==> config.mk <==
export PLATFORM = ihp-sg13g2
export DESIGN_NAME = lsu_dmem_master
export DESIGN_NICKNAME = d
export VERILOG_FILES = /design/src/rtl/lsu_dmem_master.sv
export SDC_FILE = /design/constraint.sdc
export NUM_CORES = 1
export LEC_CHECK = 0
export ABC_AREA = 1
export BUFFER_PORTS_ARGS = -buffer_cell sg13g2_buf_2
export CORE_MARGIN = 22
export CORE_UTILIZATION = 54
export CTS_BUF_LIST = sg13g2_buf_4 sg13g2_buf_8 sg13g2_buf_16
export CTS_CLUSTER_DIAMETER = 80
export DETAILED_ROUTE_END_ITERATION = 8
export PLACE_DENSITY = 0.93
export SYNTH_ARGS = -nofsm -noshare
export SYNTH_HDL_FRONTEND = slang
export SYNTH_SLANG_ARGS = --single-unit
==> constraint.sdc <==
create_clock -name clk -period 1.3 [get_ports clk]
set_input_delay 0.13 -clock clk [delete_from_list [all_inputs] [get_ports clk]]
set_output_delay 0.13 -clock clk [all_outputs]
set_load 0.02 [all_outputs]
==> src/rtl/lsu_dmem_master.sv <==
// lsu_dmem_master: load/store unit that initiates accesses on a word-wide data memory.
// Accepts one CPU load/store at a time (byte/half/word, signed/unsigned loads).
// Sub-word stores are done as read-modify-write, and sub-word loads are extracted and extended.
// Misaligned accesses and the illegal size code are rejected without a memory cycle.
//
// Ports:
//   clk, rst_n          clock, asynchronous active-low reset
//   req_valid/req_ready request handshake (req_ready high only in IDLE)
//   req_we              1 = store, 0 = load
//   req_size            0 byte, 1 half, 2 word, 3 illegal
//   req_unsigned        zero-extend sub-word loads
//   req_addr            byte address
//   req_wdata           right-justified store data
//   resp_valid          one-cycle completion pulse
//   resp_rdata          extended load data (0 for stores and errors)
//   resp_err            misaligned / illegal size, valid with resp_valid
//   mem_addr            word-aligned memory address
//   mem_wd, mem_we      memory write data / write enable
//   mem_rd              memory read data (same cycle, or one cycle late if RD_SYNC)
module lsu_dmem_master #(
  parameter int unsigned RD_SYNC = 0
) (
  input  logic        clk,
  input  logic        rst_n,
  input  logic        req_valid,
  output logic        req_ready,
  input  logic        req_we,
  input  logic [1:0]  req_size,
  input  logic        req_unsigned,
  input  logic [31:0] req_addr,
  input  logic [31:0] req_wdata,
  output logic        resp_valid,
  output logic [31:0] resp_rdata,
  output logic        resp_err,
  output logic [31:0] mem_addr,
  output logic [31:0] mem_wd,
  output logic        mem_we,
  input  logic [31:0] mem_rd
);

  localparam int unsigned XLEN = 32;
  localparam logic [1:0] SZ_B = 2'd0;
  localparam logic [1:0] SZ_H = 2'd1;
  localparam logic [1:0] SZ_W = 2'd2;

  typedef enum logic [2:0] {
    S_IDLE,
    S_WAIT,
    S_ACCESS,
    S_WRITE,
    S_RESP
  } state_t;

  state_t            state_q, state_d;
  logic              we_q, we_d;
  logic [1:0]        size_q, size_d;
  logic              uns_q, uns_d;
  logic              err_q, err_d;
  logic [1:0]        lane_q, lane_d;
  logic [15:0]       wdata_q, wdata_d;
  logic [XLEN-1:0]   rd_q, rd_d;
  logic [XLEN-1:0]   mem_addr_d, mem_wd_d;
  logic              misalign_c;
  logic              needs_read_c;

  // Replace the addressed byte or halfword lane of a memory word.
  function automatic logic [31:0] merge_lane(input logic [31:0] word,
                                             input logic [15:0] data,
                                             input logic [1:0]  size,
                                             input logic [1:0]  lane);
    logic [31:0] r;
    r = word;
    if (size == SZ_B) r[{lane, 3'b000} +: 8] = data[7:0];
    else              r[{lane[1], 4'b0000} +: 16] = data;
    return r;
  endfunction

  // Select the addressed lane of a memory word and sign/zero extend it.
  function automatic logic [31:0] extract_lane(input logic [31:0] word,
                                               input logic [1:0]  size,
                                               input logic [1:0]  lane,
                                               input logic        uns);
    logic [7:0]  b;
    logic [15:0] h;
    logic [31:0] r;
    b = word[{lane, 3'b000} +: 8];
    h = word[{lane[1], 4'b0000} +: 16];
    case (size)
      SZ_B:    r = uns ? {24'd0, b} : {{24{b[7]}}, b};
      SZ_H:    r = uns ? {16'd0, h} : {{16{h[15]}}, h};
      default: r = word;
    endcase
    return r;
  endfunction

  assign misalign_c = (req_size == 2'd3) ||
                      (req_size == SZ_H && req_addr[0]) ||
                      (req_size == SZ_W && req_addr[1:0] != 2'b00);
  // Loads and sub-word stores read memory; only word stores skip the read.
  assign needs_read_c = !req_we || (req_size != SZ_W);

  // State and datapath registers.
  always_ff @(posedge clk or negedge rst_n) begin
    if (!rst_n) begin
      state_q  <= S_IDLE;
      we_q     <= 1'b0;
      size_q   <= 2'd0;
      uns_q    <= 1'b0;
      err_q    <= 1'b0;
      lane_q   <= 2'd0;
      wdata_q  <= 16'd0;
      rd_q     <= '0;
      mem_addr <= '0;
      mem_wd   <= '0;
    end else begin
      state_q  <= state_d;
      we_q     <= we_d;
      size_q   <= size_d;
      uns_q    <= uns_d;
      err_q    <= err_d;
      lane_q   <= lane_d;
      wdata_q  <= wdata_d;
      rd_q     <= rd_d;
      mem_addr <= mem_addr_d;
      mem_wd   <= mem_wd_d;
    end
  end

  // Next-state and register updates.
  always_comb begin
    state_d    = state_q;
    we_d       = we_q;
    size_d     = size_q;
    uns_d      = uns_q;
    err_d      = err_q;
    lane_d     = lane_q;
    wdata_d    = wdata_q;
    rd_d       = rd_q;
    mem_addr_d = mem_addr;
    mem_wd_d   = mem_wd;

    case (state_q)
      S_IDLE: begin
        if (req_valid) begin
          we_d    = req_we;
          size_d  = req_size;
          uns_d   = req_unsigned;
          err_d   = misalign_c;
          lane_d  = req_addr[1:0];
          wdata_d = req_wdata[15:0];
          if (misalign_c) begin
            state_d = S_RESP;
          end else begin
            mem_addr_d = {req_addr[31:2], 2'b00};
            // Word store data is presented directly during ACCESS.
            if (req_we && req_size == SZ_W) mem_wd_d = req_wdata;
            if (RD_SYNC != 0 && needs_read_c) state_d = S_WAIT;
            else                              state_d = S_ACCESS;
          end
        end
      end
      S_WAIT: state_d = S_ACCESS;
      S_ACCESS: begin
        if (!we_q) begin
          rd_d    = mem_rd;
          state_d = S_RESP;
        end else if (size_q == SZ_W) begin
          state_d = S_RESP;
        end else begin
          mem_wd_d = merge_lane(mem_rd, wdata_q, size_q, lane_q);
          state_d  = S_WRITE;
        end
      end
      S_WRITE: state_d = S_RESP;
      S_RESP:  state_d = S_IDLE;
      default: state_d = S_IDLE;
    endcase
  end

  // Handshake and memory strobes decode directly from the state register.
  assign req_ready  = (state_q == S_IDLE);
  assign resp_valid = (state_q == S_RESP);
  assign resp_err   = (state_q == S_RESP) && err_q;
  assign mem_we     = (state_q == S_WRITE) ||
                      (state_q == S_ACCESS && we_q && size_q == SZ_W);
  assign resp_rdata = (state_q == S_RESP && !we_q && !err_q) ?
                      extract_lane(rd_q, size_q, lane_q, uns_q) : '0;

endmodule

Yosys cells after proc, flatten, opt, wreduce, memory -nomap -nowiden
Cells that the tools add are included.

storage, ports and cells
  register bits after elaboration = 120
  bits in latches = 0
  RAM bits = 0
  memory bits (read-only) = 0
  input bits = 103
  output and inout bits = 100
  memories kept = 0

cells by class
  $add $sub $neg = 2
  multipliers = 0
  div/mod/pow operators = 0
  order comparisons = 0
  equal/unequal tests = 14
  shift-type cells = 6
  multiplexer cells = 18
  bitwise logic cells = 2
  reduce and logical (&&, ||, !) cells = 21

operators with widths
  operator                                                count
  two-way mux 32 bit                                      9
  one-hot mux 32 bit (2 select lines)                     2
  bitwise mux 32 bit                                      2
  variable shift 16 x 7 -> 32 bit (first input constant)  1
  variable shift 8 x 7 -> 32 bit (first input constant)   1
  variable part select 16 x 7 -> 32 bit                   1
  variable part select 32 x 6 -> 16 bit                   1
  variable part select 32 x 6 -> 8 bit                    1
  variable part select 8 x 7 -> 32 bit                    1
  negation 5 -> 7 bit                                     2
  two-way mux 3 bit                                       4
  one-hot mux 3 bit (4 select lines)                      1
  logical AND 1 bit                                       8
  inequality test 2 bit (second input constant)           4
  == test 2 bit (second input constant)                   3
  == test 3 x 2 -> 1 bit (second input constant)          2
  AND reduction 6 bit                                     1
  == test 2 x 1 -> 1 bit (second input constant)          2
  AND reduction 2 bit                                     2
  nonzero test 2 bit                                      2
  == test 3 x 1 -> 1 bit (second input constant)          1
  == test 3 bit (second input constant)                   1
  zero test 3 bit                                         1
  logical OR 1 bit                                        3
  5 further kinds                                         7

Logic depth before layout (Yosys ltp)
Gate-level depths: netlist of run 1.

  word-level depth = 7
  depth in mapped cells = 12
  depth with buffers taken out = 9

Least setup slack after synthesis of run 1
OpenSTA, ideal clock, no wires.

  path type = register to output
  start = register state_q[2]
  end = output resp_rdata[10]
  arrival time = 1.171 ns
  required time = 1.170 ns
  slack = -0.001 ns
  cell stages (with the launch flop) = 8
  cell sequence = dfrbpq_1 > inv_4 > nor3_1 > inv_2 > nor3_2 > inv_4 > buf_8 > a21oi_1

on the way
  word-level cells in the longest chain between the ends = 4

RTL lines
  element                          RTL line  source
  from (decl)                      54        state_t state_q, state_d;
  from (signal assigned)           116       state_q <= state_d;
  == test 3 bit                    -
  named net resp_valid             32        output logic resp_valid,
  logical AND 1 bit (2 in series)  186       assign resp_rdata = (state_q == S_RESP && !we_q && !err_q) ?
  two-way mux 32 bit               186
  to (decl)                        33        output logic [31:0] resp_rdata,

The timed path passes the listed nets, and every way through them passes these cells.

Worst setup path in the final report of run 1
  start = register rd_q[7]
  end = output resp_rdata[17]

on the way
  word-level cells in the longest chain between the ends = 4

RTL lines
  element                               RTL line  source
  from (decl)                           61        logic [XLEN-1:0] rd_q, rd_d;
  from (signal assigned)                123       rd_q <= rd_d;
  variable part select 32 x 6 -> 8 bit  86        b = word[{lane, 3'b000} +: 8];
  two-way mux 32 bit                    89        SZ_B: r = uns ? {24'd0, b} : {{24{b[7]}}, b};
  one-hot mux 32 bit (2 select lines)   88        case (size)
  two-way mux 32 bit                    186

Every way passes these cells.

==> summary.md, run 1 <==
| Metric | Value |
|---|---|
| Result of the run | finished with violations |
| Highest-delay cell along the critical path | dfrbpq_2 |
| Total of endpoints with negative setup slack in the final report | about 150 |
| Area fraction in compound gates after synthesis | 0.123 |
| Clock sink count | 120 |
| Area growth from synthesis to layout | 63.8% |
| Ant diodes | 0 |
| Share of post-route cells with drive strength above 1 | 0.415 |
| R2r startpoint | state_q[1] |
| Number of stages on the worst setup path | 10 |
| Quantity of I/O buffers inserted on ports | 200 |
| Number of fill cells in the layout | 502 |
| Cell taking the most area after synthesis | dfrbpq_1 |
| Pin slew with the least headroom to its limit | 0.405 ns |
| Sequential cell area fraction in the yosys report | 0.471 |
| WP data required | ~1.2 ns |
| Clock-pin slew on the worst setup and hold paths | 0.03 ns |
| Average detailed-routed wire length per instance | 44.8 um |
| Portion of netlist area occupied by mux cells | 0.0566 |
| Global route overflow | 0 |
| Top achievable clock speed | 555 MHz |
| Final setup slack of the worst path | -0.503 ns |
| Clock power frac | 0.214 |
| Drt first-iter violations | 1767 |
| Worst supply voltage drop on vdd | 18.2 mV |
| Number of antenna violations at the first check in global routing | 0 |
| CTS tree | built |
| Power density over cell area | 1260 nW/um^2 |
| Relative slew margins | 0.838 |
| Drt total wl | between 60000 and 70000 um |
| Number of maximum-capacitance constraint violations | 0 |
| Main combinational cell family by area after synthesis | simple AND/OR/NAND/NOR gates |
| Clock tree root buffer cell | buf_8 |
| Overall die area | 38500 um^2 |
| Number of storage elements in the synthesis netlist | 120 |
| Core area | 22900 um^2 |
| DRC | 0 |
| Via count of the first global-routing pass | 8566 |
| Final cycle utilization of the critical path | 1.39 |
| End point of the critical path | resp_rdata[17] |
| Number of buffers between clock root and the deepest sink | 3 |
| Overall Global Routing Usage | 0.160 |
| Wire length of the first global-routing pass | 68200 um |
| Most numerous cell types in the synthesized netlist | 250 x nand2_1, 120 x dfrbpq_1, 79 x o21ai_1 |
| Maximum number of pins on one net before global-route repair | 17 |
| Distinct cell type count of the synthesized netlist | 26 |
| Primary flip-flop cell chosen by synthesis mapping | dfrbpq_1 |
| Endpoint class of the critical path | primary output |
| Synth top area share | 0.471 |
| Logic gate share of total power | 0.449 |
| Floorplan die height | roughly 200 um |
| CP cell instances | inv_1 -> nor3_1 -> nor2_1 -> nand2_2 -> nand3_1 -> nand2_2 -> buf_8 -> nor2b_1 -> nor2b_1 -> buf_2 |
| Critical-path maximum fanout | 3 |
| Mean instance size in the synthesized netlist | 14.3 um^2 |
| Tightest Hold Check Type | in2reg |
| Final weighted congestion of routability-driven global placement | 0.572 |
| Timing startpoint of the critical path | rd_q[7] |
| Max Slew Vio Count | 0 |
| Number of tap instances | 0 |
| Violations in the final reports | fanout limit, setup timing |
| Simple-gate area share of the yosys netlist | 0.266 |
| Count of buffering cells on the critical path with inverters included | 3 |
| Worst skew pair latency | between 0.3 and 0.4 ns |
| Kind of cell adding the most delay to the critical path | simple AND/OR/NAND/NOR gates |
| Via count | 10100 |
| Ranking of synthesized cells by area | dfrbpq_1 47%, nand2_1 15%, o21ai_1 5.7%, mux2_1 5.7%, a21oi_1 5.1% |
| Post-layout net count | 1435 |
| Post-synthesis cell count | 874 |
| CP Data Arrival Time | 1.67 ns |
| Setup TNS Final | -32.33 ns |
| Netlist area before placement | 12500 um^2 |
| Capturing point of the worst reg2reg path | rd_q[15] |
| Endpoints failing hold | 0 |
| Drt first pass iters | 7 |
| Clock period minus final worst setup slack | 1.80 ns |
| Critical path startpoint category | flop |
| Clock tree skew after final layout | 0.0144 ns |
| RSZ-0062 raised after global routing | true |
| Number of top-level pins | 203 |
| Reported net switching power | 9620 uW |
| Clock buffers created by TritonCTS | between 40 and 50 |
| Row Count | 40 |
| Leakage component of the power | 0.446 uW |
| Width of the die | 196 um |
| Half-perimeter wire length of the detailed placement result | 26800 um |
| Critical Path Max Stage Delay | between 0.2 and 0.25 ns |
| Register-to-register setup slack | -0.29 ns |
| Pins over their fanout limit | 1 |
| Switching Share | 0.374 |
| Cell Int Power | approximately 16000 uW |
| Most frequent cell after synthesis | nand2_1 |
| Cells on worst reg2reg path | 12 |
| Post-synthesis xor/xnor area fraction | 0 |
| Vias per std cell | 7.57 |
| Starting utilization of the core area | 0.545 |
| Worst slack on hold paths | 0.0168 ns |
| H-tree lvl count | 5 |
| Reg power frac | 0.337 |
| Category of the critical setup timing path | reg2out |
| Ys Warns | 1 |
| Remaining antenna violation count after routing | 0 |
==> power by group through the flow <==
stage / logic, uW / clock network (uW) / registers (uW)
2_1_floorplan: 4100 / 0 / 8550
3_3_place_gp: 6450 / 0 / 8270
3_5_place_dp: 6690 / 0 / 8310
4_1_cts: 7680 / 5120 / 8330
5_1_grt: 11900 / 5580 / 8740
6_report: 11600 / 5500 / 8680
==> cell families (layout without fill, tap and decap cells) <==
logic type,count (synthesis),count (layout)
simple gates,417,417
flops,120,120
other cells,1,2
compound gates,166,166
buf+inv,131,594
mux,39,39
==> tightest hold or removal path, stage by stage <==
cell and delay [ns]:
buf_2 0.06, nand2_1 0.03, nand2_1 0.06, nand2_2 0.03, nand2_1 0.04
==> registers in the layout, indices dropped and copies added, names as in the netlist <==
signal,cells
we_q,1
lane_q,2
mem_wd,32
size_q,2
state_q,3
rd_q,32
uns_q,1
err_q,1
mem_addr,30
wdata_q,16
==> area by class of cell <==
type	count	area [um^2]	share of cell area
inverter	76	479	0.0234
timing repair buffer	461	6340	0.310
clock buffer	49	1500	0.0735
multi-input combinational	622	6190	0.302
sequential	120	5890	0.288
clock inverter	8	43.5	0.00213
tie	2	14.5	0.000710
==> placed cells by master (no fill, tap or decap) <==
master,count
nor2b_2,27
nand2_2,87
inv_2,4
dlygate4sd3_1,71
a21o_1,1
inv_8,2
nor3_1,4
nor3_2,9
a22oi_1,15
o21ai_1,79
a21oi_2,33
nand2b_1,6
dfrbpq_1,112
nand2_1,168
nand2b_2,1
buf_2,205
dfrbpq_2,8
tielo,2
nand3_1,30
nor2_2,27
nor2b_1,6
nor2_1,51
a21oi_1,38
inv_1,72
buf_1,88
inv_4,6
buf_8,105
buf_4,5
mux2_1,39
nand4_1,1
buf_16,36
==> worst min path at each step <==
| stage | startpoint | end | slack (ns) | cells after the start |
|---|---|---|---|---|
| after floorplan | rst_n | err_q | 0.23 | 0 |
| after global placement | mem_wd[22] | mem_wd[22] | 0.28 | 2 |
| after detailed placement | mem_wd[20] | mem_wd[20] | 0.28 | 2 |
| after CTS | mem_rd[19] | rd_q[19] | 0.0006 | 3 |
| after global routing | req_wdata[22] | mem_wd[22] | -0.01 | 5 |
| final | req_wdata[22] | mem_wd[22] | 0.02 | 5 |
==> per-layer routing <==
metal,up-vias,track usage,wire length (um)
Metal4,172,0.0423,13300
Metal5,-,0.00217,729
Metal3,1464,0.217,22100
Metal2,4673,0.405,23900
Metal1,3821,-,-
==> stage by stage <==
| stage | area (um^2) | power (uW) | util | setup slack, ns | cells |
|---|---|---|---|---|---|
| 3_5_place_dp | 14700 | 15000 | 0.641 | 0.0164 | 1136 |
| 4_1_cts | 18100 | 21100 | 0.790 | -0.233 | 1284 |
| 2_1_floorplan | 12500 | 12600 | - | 0.137 | 875 |
| 6_report | 20500 | 25700 | 0.892 | -0.503 | 1338 |
| 3_3_place_gp | 14700 | 14700 | 0.641 | 0.0782 | 1136 |
| 5_1_grt | 20500 | 26200 | 0.892 | -0.559 | 1338 |
==> what timing repair did <==
action | 4_1_cts | 5_1_grt
endpoints found under the setup margin | 43 | 138
setup buffers | 23 | 56
hold endpoints to repair | 70 | 2
hold buffers | 69 | 2
pin swaps | 24 | 56
resized for setup | 82 | 281
No activity file was read; power rests on OpenSTA's default activity.
==> run 2: changes to the inputs <==
--- a/config.mk
+++ b/config.mk
@@ -8,11 +8,12 @@
 export ABC_AREA = 1
 export BUFFER_PORTS_ARGS = -buffer_cell sg13g2_buf_2
 export CORE_MARGIN = 22
-export CORE_UTILIZATION = 54
+export CORE_UTILIZATION = 49
 export CTS_BUF_LIST = sg13g2_buf_4 sg13g2_buf_8 sg13g2_buf_16
 export CTS_CLUSTER_DIAMETER = 80
 export DETAILED_ROUTE_END_ITERATION = 8
-export PLACE_DENSITY = 0.93
+export PLACE_DENSITY = 0.9
+export REMOVE_ABC_BUFFERS = 1
 export SYNTH_ARGS = -nofsm -noshare
 export SYNTH_HDL_FRONTEND = slang
 export SYNTH_SLANG_ARGS = --single-unit
==> constraint.sdc (replaced) <==
create_clock -name clk -period 1.56 [get_ports clk]
set_input_delay 0.156 -clock clk [delete_from_list [all_inputs] [get_ports clk]]
set_output_delay 0.156 -clock clk [all_outputs]
set_load 0.02 [all_outputs]
==> run 2 against run 1 <==
  * The flow still finishes with violations (fanout limit, setup timing)
  * Register-to-register slack better by 0.20 ns
  * Clock power is 21% lower
  * Highest routed layer unchanged
  * Routed wire length is 26% lower
==> summary.md, run 2 (synthesized netlist as in run 1, its figures left out) <==
| Metric | Value |
|---|---|
| Pin slew with the least headroom to its limit | 0.403 ns |
| Capture endpoint of the worst hold path | rd_q[12] |
| Number of antenna violations at the first check in global routing | 0 |
| Kind of cell adding the most delay to the critical path | buffers and inverters |
| Maximum number of pins on one net before global-route repair | 17 |
| Critical Path Max Stage Delay | 0.25 ns |
| Cell count of the worst hold path | 3 |
| Share of post-route cells with drive strength above 1 | 0.291 |
| Row Count | 42 |
| Area growth from synthesis to layout | 45.9% |
| Global route overflow | 0 |
| Average detailed-routed wire length per instance | approximately 34 um |
| Cells on worst reg2reg path | 11 |
| Top library cells by usage in the layout, fill and taps aside | 247 x nand2_1, 211 x buf_2, 113 x dfrbpq_1, 110 x buf_1, 79 x o21ai_1 |
| Wire length of the first global-routing pass | 58700 um |
| Metal3 wire length | 17700 um |
| Pins over their fanout limit | 1 |
| Width of the die | 204 um |
| Clock buffers created by TritonCTS | 49 |
| Worst skew pair latency | 0.38 ns |
| DRC | 0 |
| Area post-placement | 14500 um^2 |
| Max Slew Vio Count | 0 |
| Number of tap instances | 0 |
| Floorplan die height | 204 um |
| R2r startpoint | size_q[1] |
| Number of maximum-capacitance constraint violations | 0 |
| Metal4 layer usage reported by global route | 0.0162 |
| RSZ-0062 raised after global routing | true |
| HP Start | mem_rd[12] |
| Category of the critical setup timing path | reg2out |
| Number of top-level pins | 203 |
| Overall die area | 41500 um^2 |
| Via count | 8654 |
| CP Data Arrival Time | 1.52 ns |
| Power density over cell area | a little over 1000 nW/um^2 |
| Remaining antenna violation count after routing | 0 |
| Starting utilization of the core area | 0.494 |
| CP cell instances | buf_4 -> buf_8 -> nand2_2 -> inv_4 -> nor2_2 -> buf_2 -> a21oi_1 -> a21oi_1 -> buf_2 |
| Tightest Hold Check Type | in2reg |
| Highest-delay cell along the critical path | dfrbpq_2 |
| H-tree lvl count | 5 |
| Largest registers | mem_wd (32), rd_q (32), mem_addr (30) |
| Highest-utilization routing layer at the global route stage | Metal2 |
| WP data required | approximately 1.4 ns |
| Top achievable clock speed | ~600 MHz |
| Final setup slack of the worst path | -0.118 ns |
| Result of the run | finished with violations |
| Metal2 demand-to-capacity share in global routing | 0.318 |
| Clock period minus final worst setup slack | between 1.5 and 2 ns |
| Via count of the first global-routing pass | between 7000 and 8000 |
| Vias per std cell | 6.63 |
| Clock-pin slew on the worst setup and hold paths | 0.03 ns |
| Clock tree root buffer cell | buf_8 |
| Post-layout net count | 1402 |
| Area of all placed cells without fillers | about 18000 um^2 |
| Leakage component of the power | 0.633 uW |
| CTS tree | built |
| Clock sink count | 120 |
| Routed length on Metal2 | between 20000 and 25000 um |
| Overall Global Routing Usage | 0.127 |
| Clock tree skew after final layout | 0.0183 ns |
| Number of fill cells in the layout | 1010 |
| Quantity of I/O buffers inserted on ports | 200 |
| Length of routed Metal4 wiring | 6540 um |
| Critical path startpoint category | flop |
| Setup TNS Final | -2.55 ns |
| Metal3 demand-to-capacity share in global routing | 0.189 |
| Most common cell after layout, fill and taps aside | nand2_1 |
| Count of buffering cells on the critical path with inverters included | 5 |
| Capturing point of the worst reg2reg path | mem_wd[3] |
| Total of endpoints with negative setup slack in the final report | 34 |
| Final cycle utilization of the critical path | 1.08 |
| Half-perimeter wire length of the detailed placement result | 27200 um |
| Critical-path maximum fanout | 8 |
| Drt first-iter violations | 753 |
| Endpoint class of the critical path | primary output |
| Drt first pass iters | 5 |
| Number of buffers between clock root and the deepest sink | 3 |
| Ant diodes | 0 |
| Violations in the final reports | fanout limit, setup timing |
| Endpoints failing hold | 0 |
| Relative slew margins | 0.839 |
| Register-to-register setup slack | -0.09 ns |
| Drt total wl | 44700 um |
| Worst supply voltage drop on vdd | 18.2 mV |
| Final weighted congestion of routability-driven global placement | just under 0.6 |
| Core area | around 25000 um^2 |
-- run 2: worst max path at each step --
| stage | cells after the start | slack, ns | start | endpoint |
|---|---|---|---|---|
| after floorplan | 3 | -1.04 | state_q[2] | rd_q[0] |
| after global placement | 8 | 0.11 | state_q[2] | resp_rdata[9] |
| after detailed placement | 7 | 0.11 | lane_q[0] | resp_rdata[3] |
| after CTS | 11 | -0.02 | lane_q[1] | resp_rdata[16] |
| after global routing | 9 | -0.20 | lane_q[0] | resp_rdata[6] |
| final | 9 | -0.12 | lane_q[0] | resp_rdata[4] |
-- run 2: report_power, final --
| part | switching [uW] | internal (uW) |
|---|---|---|
| Clock | 1280 | 3050 |
| Sequential | 753 | 6240 |
| Combinational | 4350 | 2860 |
-- run 2: area by class of cell --
| type | instances | area, um^2 | share of cell area |
|---|---|---|---|
| clock buffers | 49 | 1500 | 0.0826 |
| clock inverters | 8 | 43.5 | 0.00239 |
| inverters | 76 | 452 | 0.0248 |
| multi-input cells | 622 | 5710 | 0.313 |
| flip-flops and latches | 120 | 5890 | 0.323 |
| tie cells | 2 | 14.5 | 0.000797 |
| repair buffers | 428 | 4610 | 0.253 |
-- run 2: repair_timing --
action                                 CTS  global route
hold buffers                            66             2
setup endpoints to repair               33            54
setup buffers                           32            25
gates resized for setup                 46            55
endpoints found under the hold margin   67             2
pin swaps                               10            13
-- run 2: worst register-to-register path: stages, from the launching register on --
cell,delay [ns]
dfrbpq_2,0.21
nor2_2,0.10
buf_8,0.10
buf_1,0.09
inv_1,0.17
buf_8,0.14
buf_1,0.16
nor3_1,0.22
nor2_1,0.11
a21oi_1,0.10
nand2_1,0.07
nand2_1,0.05
-- run 2: routing by layer --
metal | vias to the layer above | part of all wire
Metal4 | 41 | 0.15
Metal5 | - | 0.0062
Metal1 | 3758 | -
Metal3 | 811 | 0.40
Metal2 | 4044 | 0.45
-- run 2: per-stage QoR --
stage / worst slack [ns] / utilization / hold slack, ns / power (uW) / std cells
after floorplan: -1.04 / - / 0.253 / 10200 / 820
after global placement: 0.109 / 0.574 / 0.277 / 12300 / 1124
after detailed placement: 0.108 / 0.574 / 0.278 / 12500 / 1124
after CTS: -0.0243 / 0.697 / 0.000217 / 17400 / 1279
after global routing: -0.200 / 0.720 / -0.00164 / 19200 / 1305
final: -0.118 / 0.720 / 0.0170 / 18500 / 1305
==> run 3: changes to the inputs <==
--- a/config.mk
+++ b/config.mk
@@ -7,6 +7,7 @@
 export LEC_CHECK = 0
 export ABC_AREA = 1
 export BUFFER_PORTS_ARGS = -buffer_cell sg13g2_buf_2
+export CORE_ASPECT_RATIO = 0.9
 export CORE_MARGIN = 22
 export CORE_UTILIZATION = 49
 export CTS_BUF_LIST = sg13g2_buf_4 sg13g2_buf_8 sg13g2_buf_16
==> run 3 against run 2 <==
  * The flow still finishes with violations (fanout limit, setup timing)
  * Final cell count is 1.5% lower
  * Sequential power increased by 0.6%
  * Global-route usage down 0.15 points
  * Critical endpoint is now resp_rdata[29]
  * Largest cell class unchanged
==> summary.md, run 3 (synthesized netlist as in run 1, its figures left out) <==
| Metric | Value |
|---|---|
| Critical path startpoint category | flop |
| Endpoint class of the critical path | primary output |
| Overall die area | 41500 um^2 |
| Clock period minus final worst setup slack | 1.68 ns |
| Number of antenna violations at the first check in global routing | 0 |
| Remaining antenna violation count after routing | 0 |
| Clock tree root buffer cell | buf_8 |
| Share of post-route cells with drive strength above 1 | 0.285 |
| Worst supply voltage drop on vdd | 25.7 mV |
| Half-perimeter wire length of the detailed placement result | 27300 um |
| Clock sink count | 120 |
| Post-layout net count | between 1000 and 1500 |
| Most common cell after layout, fill and taps aside | nand2_1 |
| Width of the die | between 200 and 250 um |
| Final cycle utilization of the critical path | 1.08 |
| Starting utilization of the core area | 0.504 |
| Vias per std cell | 6.52 |
| Number of fill cells in the layout | 970 |
| Average detailed-routed wire length per instance | 33.3 um |
| Maximum number of pins on one net before global-route repair | 17 |
| Max Slew Vio Count | 0 |
| Leakage component of the power | slightly above 0.6 uW |
| RSZ-0062 raised after global routing | true |
| Final setup slack of the worst path | -0.121 ns |
| Final weighted congestion of routability-driven global placement | 0.562 |
| Clock-pin slew on the worst setup and hold paths | 0.03 ns |
| Non-filler cells, final | 1286 |
| Tightest Hold Check Type | in2reg |
| Row Count | 39 |
| Number of top-level pins | around 200 |
| Quantity of I/O buffers inserted on ports | 200 |
| Critical-path maximum fanout | 7 |
| Core area | ~25000 um^2 |
| Largest registers | mem_wd (32), rd_q (32), mem_addr (30) |
| Drt first pass iters | 5 |
| Power density over cell area | 1010 nW/um^2 |
| Global route overflow | 0 |
| CP Data Arrival Time | 1.53 ns |
| Violations in the final reports | fanout limit, setup timing |
| Count of placed standard cells including taps | 1132 |
| Wire length of the first global-routing pass | 58700 um |
| Total of endpoints with negative setup slack in the final report | 31 |
| Category of the critical setup timing path | reg2out |
| Top achievable clock speed | 595 MHz |
| Area growth from synthesis to layout | 43.8% |
| Clock buffers created by TritonCTS | between 40 and 50 |
| WP data required | 1.40 ns |
| Pins over their fanout limit | 1 |
| Ant diodes | 0 |
| Register-to-register setup slack | 0.03 ns |
| Clock tree skew after final layout | 0.00943 ns |
| Worst skew pair latency | about 0.37 ns |
| Via count | 8385 |
| Endpoints failing hold | 0 |
| Pin slew with the least headroom to its limit | ~0.40 ns |
| Relative slew margins | 0.839 |
| Number of maximum-capacitance constraint violations | 0 |
| H-tree lvl count | 5 |
| Number of buffers between clock root and the deepest sink | 3 |
| Result of the run | finished with violations |
| Overall Global Routing Usage | 0.125 |
| Top library cells by usage in the layout, fill and taps aside | 249 x nand2_1, 208 x buf_2, 112 x dfrbpq_1, 107 x buf_1, 79 x o21ai_1 |
| DRC | 0 |
| CTS tree | built |
| Post-layout power | 18200 uW |
| Floorplan die height | between 150 and 200 um |
| Drt first-iter violations | 850 |
| Drt total wl | between 40000 and 50000 um |
| Number of tap instances | 0 |
| Via count of the first global-routing pass | 7723 |
## run 3: path summary, 6_finish.rpt
check,cells after the start,startpoint,end
setup / recovery,10,lane_q[1],resp_rdata[29]
hold / removal,3,mem_rd[12],rd_q[12]
setup reg to reg,9,state_q[2],mem_wd[5]
hold reg to reg,2,mem_wd[17],mem_wd[17]
max in group asynchronous,3,rst_n,wdata_q[5]
min in group asynchronous,1,rst_n,wdata_q[4]
## run 3: layout make-up
cell class | count | area (um^2) | area share
clock buffers | 49 | 1500 | 0.0837
clock inverters | 8 | 43.5 | 0.00242
inverters | 76 | 450 | 0.0250
multi-input cells | 622 | 5710 | 0.318
flip-flops and latches | 120 | 5890 | 0.328
tie cells | 2 | 14.5 | 0.000808
repair buffers | 409 | 4350 | 0.242
## run 3: repair_timing
| action | CTS | global route |
|---|---|---|
| setup endpoints to repair | 32 | 39 |
| gates cloned | 0 | 0 |
| resized for setup | 40 | 46 |
| hold endpoints to repair | 64 | 2 |
| setup buffers | 21 | 12 |
| pin swaps | 9 | 23 |
| hold buffers | 63 | 2 |
## run 3: stage by stage
stage | hold WS, ns | utilization | TNS [ns] | area, um^2 | setup WS, ns
6_report | 0.00303 | 0.725 | -2.34 | 18000 | -0.121
2_1_floorplan | 0.253 | - | -84.98 | 11900 | -1.04
3_5_place_dp | 0.282 | 0.588 | 0 | 14600 | 0.154
5_1_grt | -0.00596 | 0.725 | -4.31 | 18000 | -0.197
3_3_place_gp | 0.276 | 0.588 | 0 | 14600 | 0.195
4_1_cts | 0.000225 | 0.706 | 0 | 17500 | 0.00138
## run 3: critical path, stage by stage, from the launching register on
cell and delay, ns:
dfrbpq_2 0.25, inv_4 0.06, buf_4 0.10, o21ai_1 0.14, a21oi_2 0.07, nand2_1 0.06
nand2_2 0.14, buf_8 0.13, nor2b_2 0.07, nor2b_2 0.06, buf_8 0.08
## run 3: report_power, final
| group | switching [uW] | internal, uW | total (uW) |
|---|---|---|---|
| Combinational | 4110 | 2680 | 6790 |
| Sequential | 794 | 6240 | 7030 |
| Clock | 1300 | 3050 | 4350 |
| Total | 6200 | 12000 | 18200 |
## run 3: per-layer routing
metal | wire length (um) | track usage | up-vias
Metal4 | 5390 | 0.0216 | 26
Metal2 | 20300 | 0.313 | 3923
Metal5 | 215 | 0 | -
Metal1 | - | - | 3730
Metal3 | 17000 | 0.182 | 706
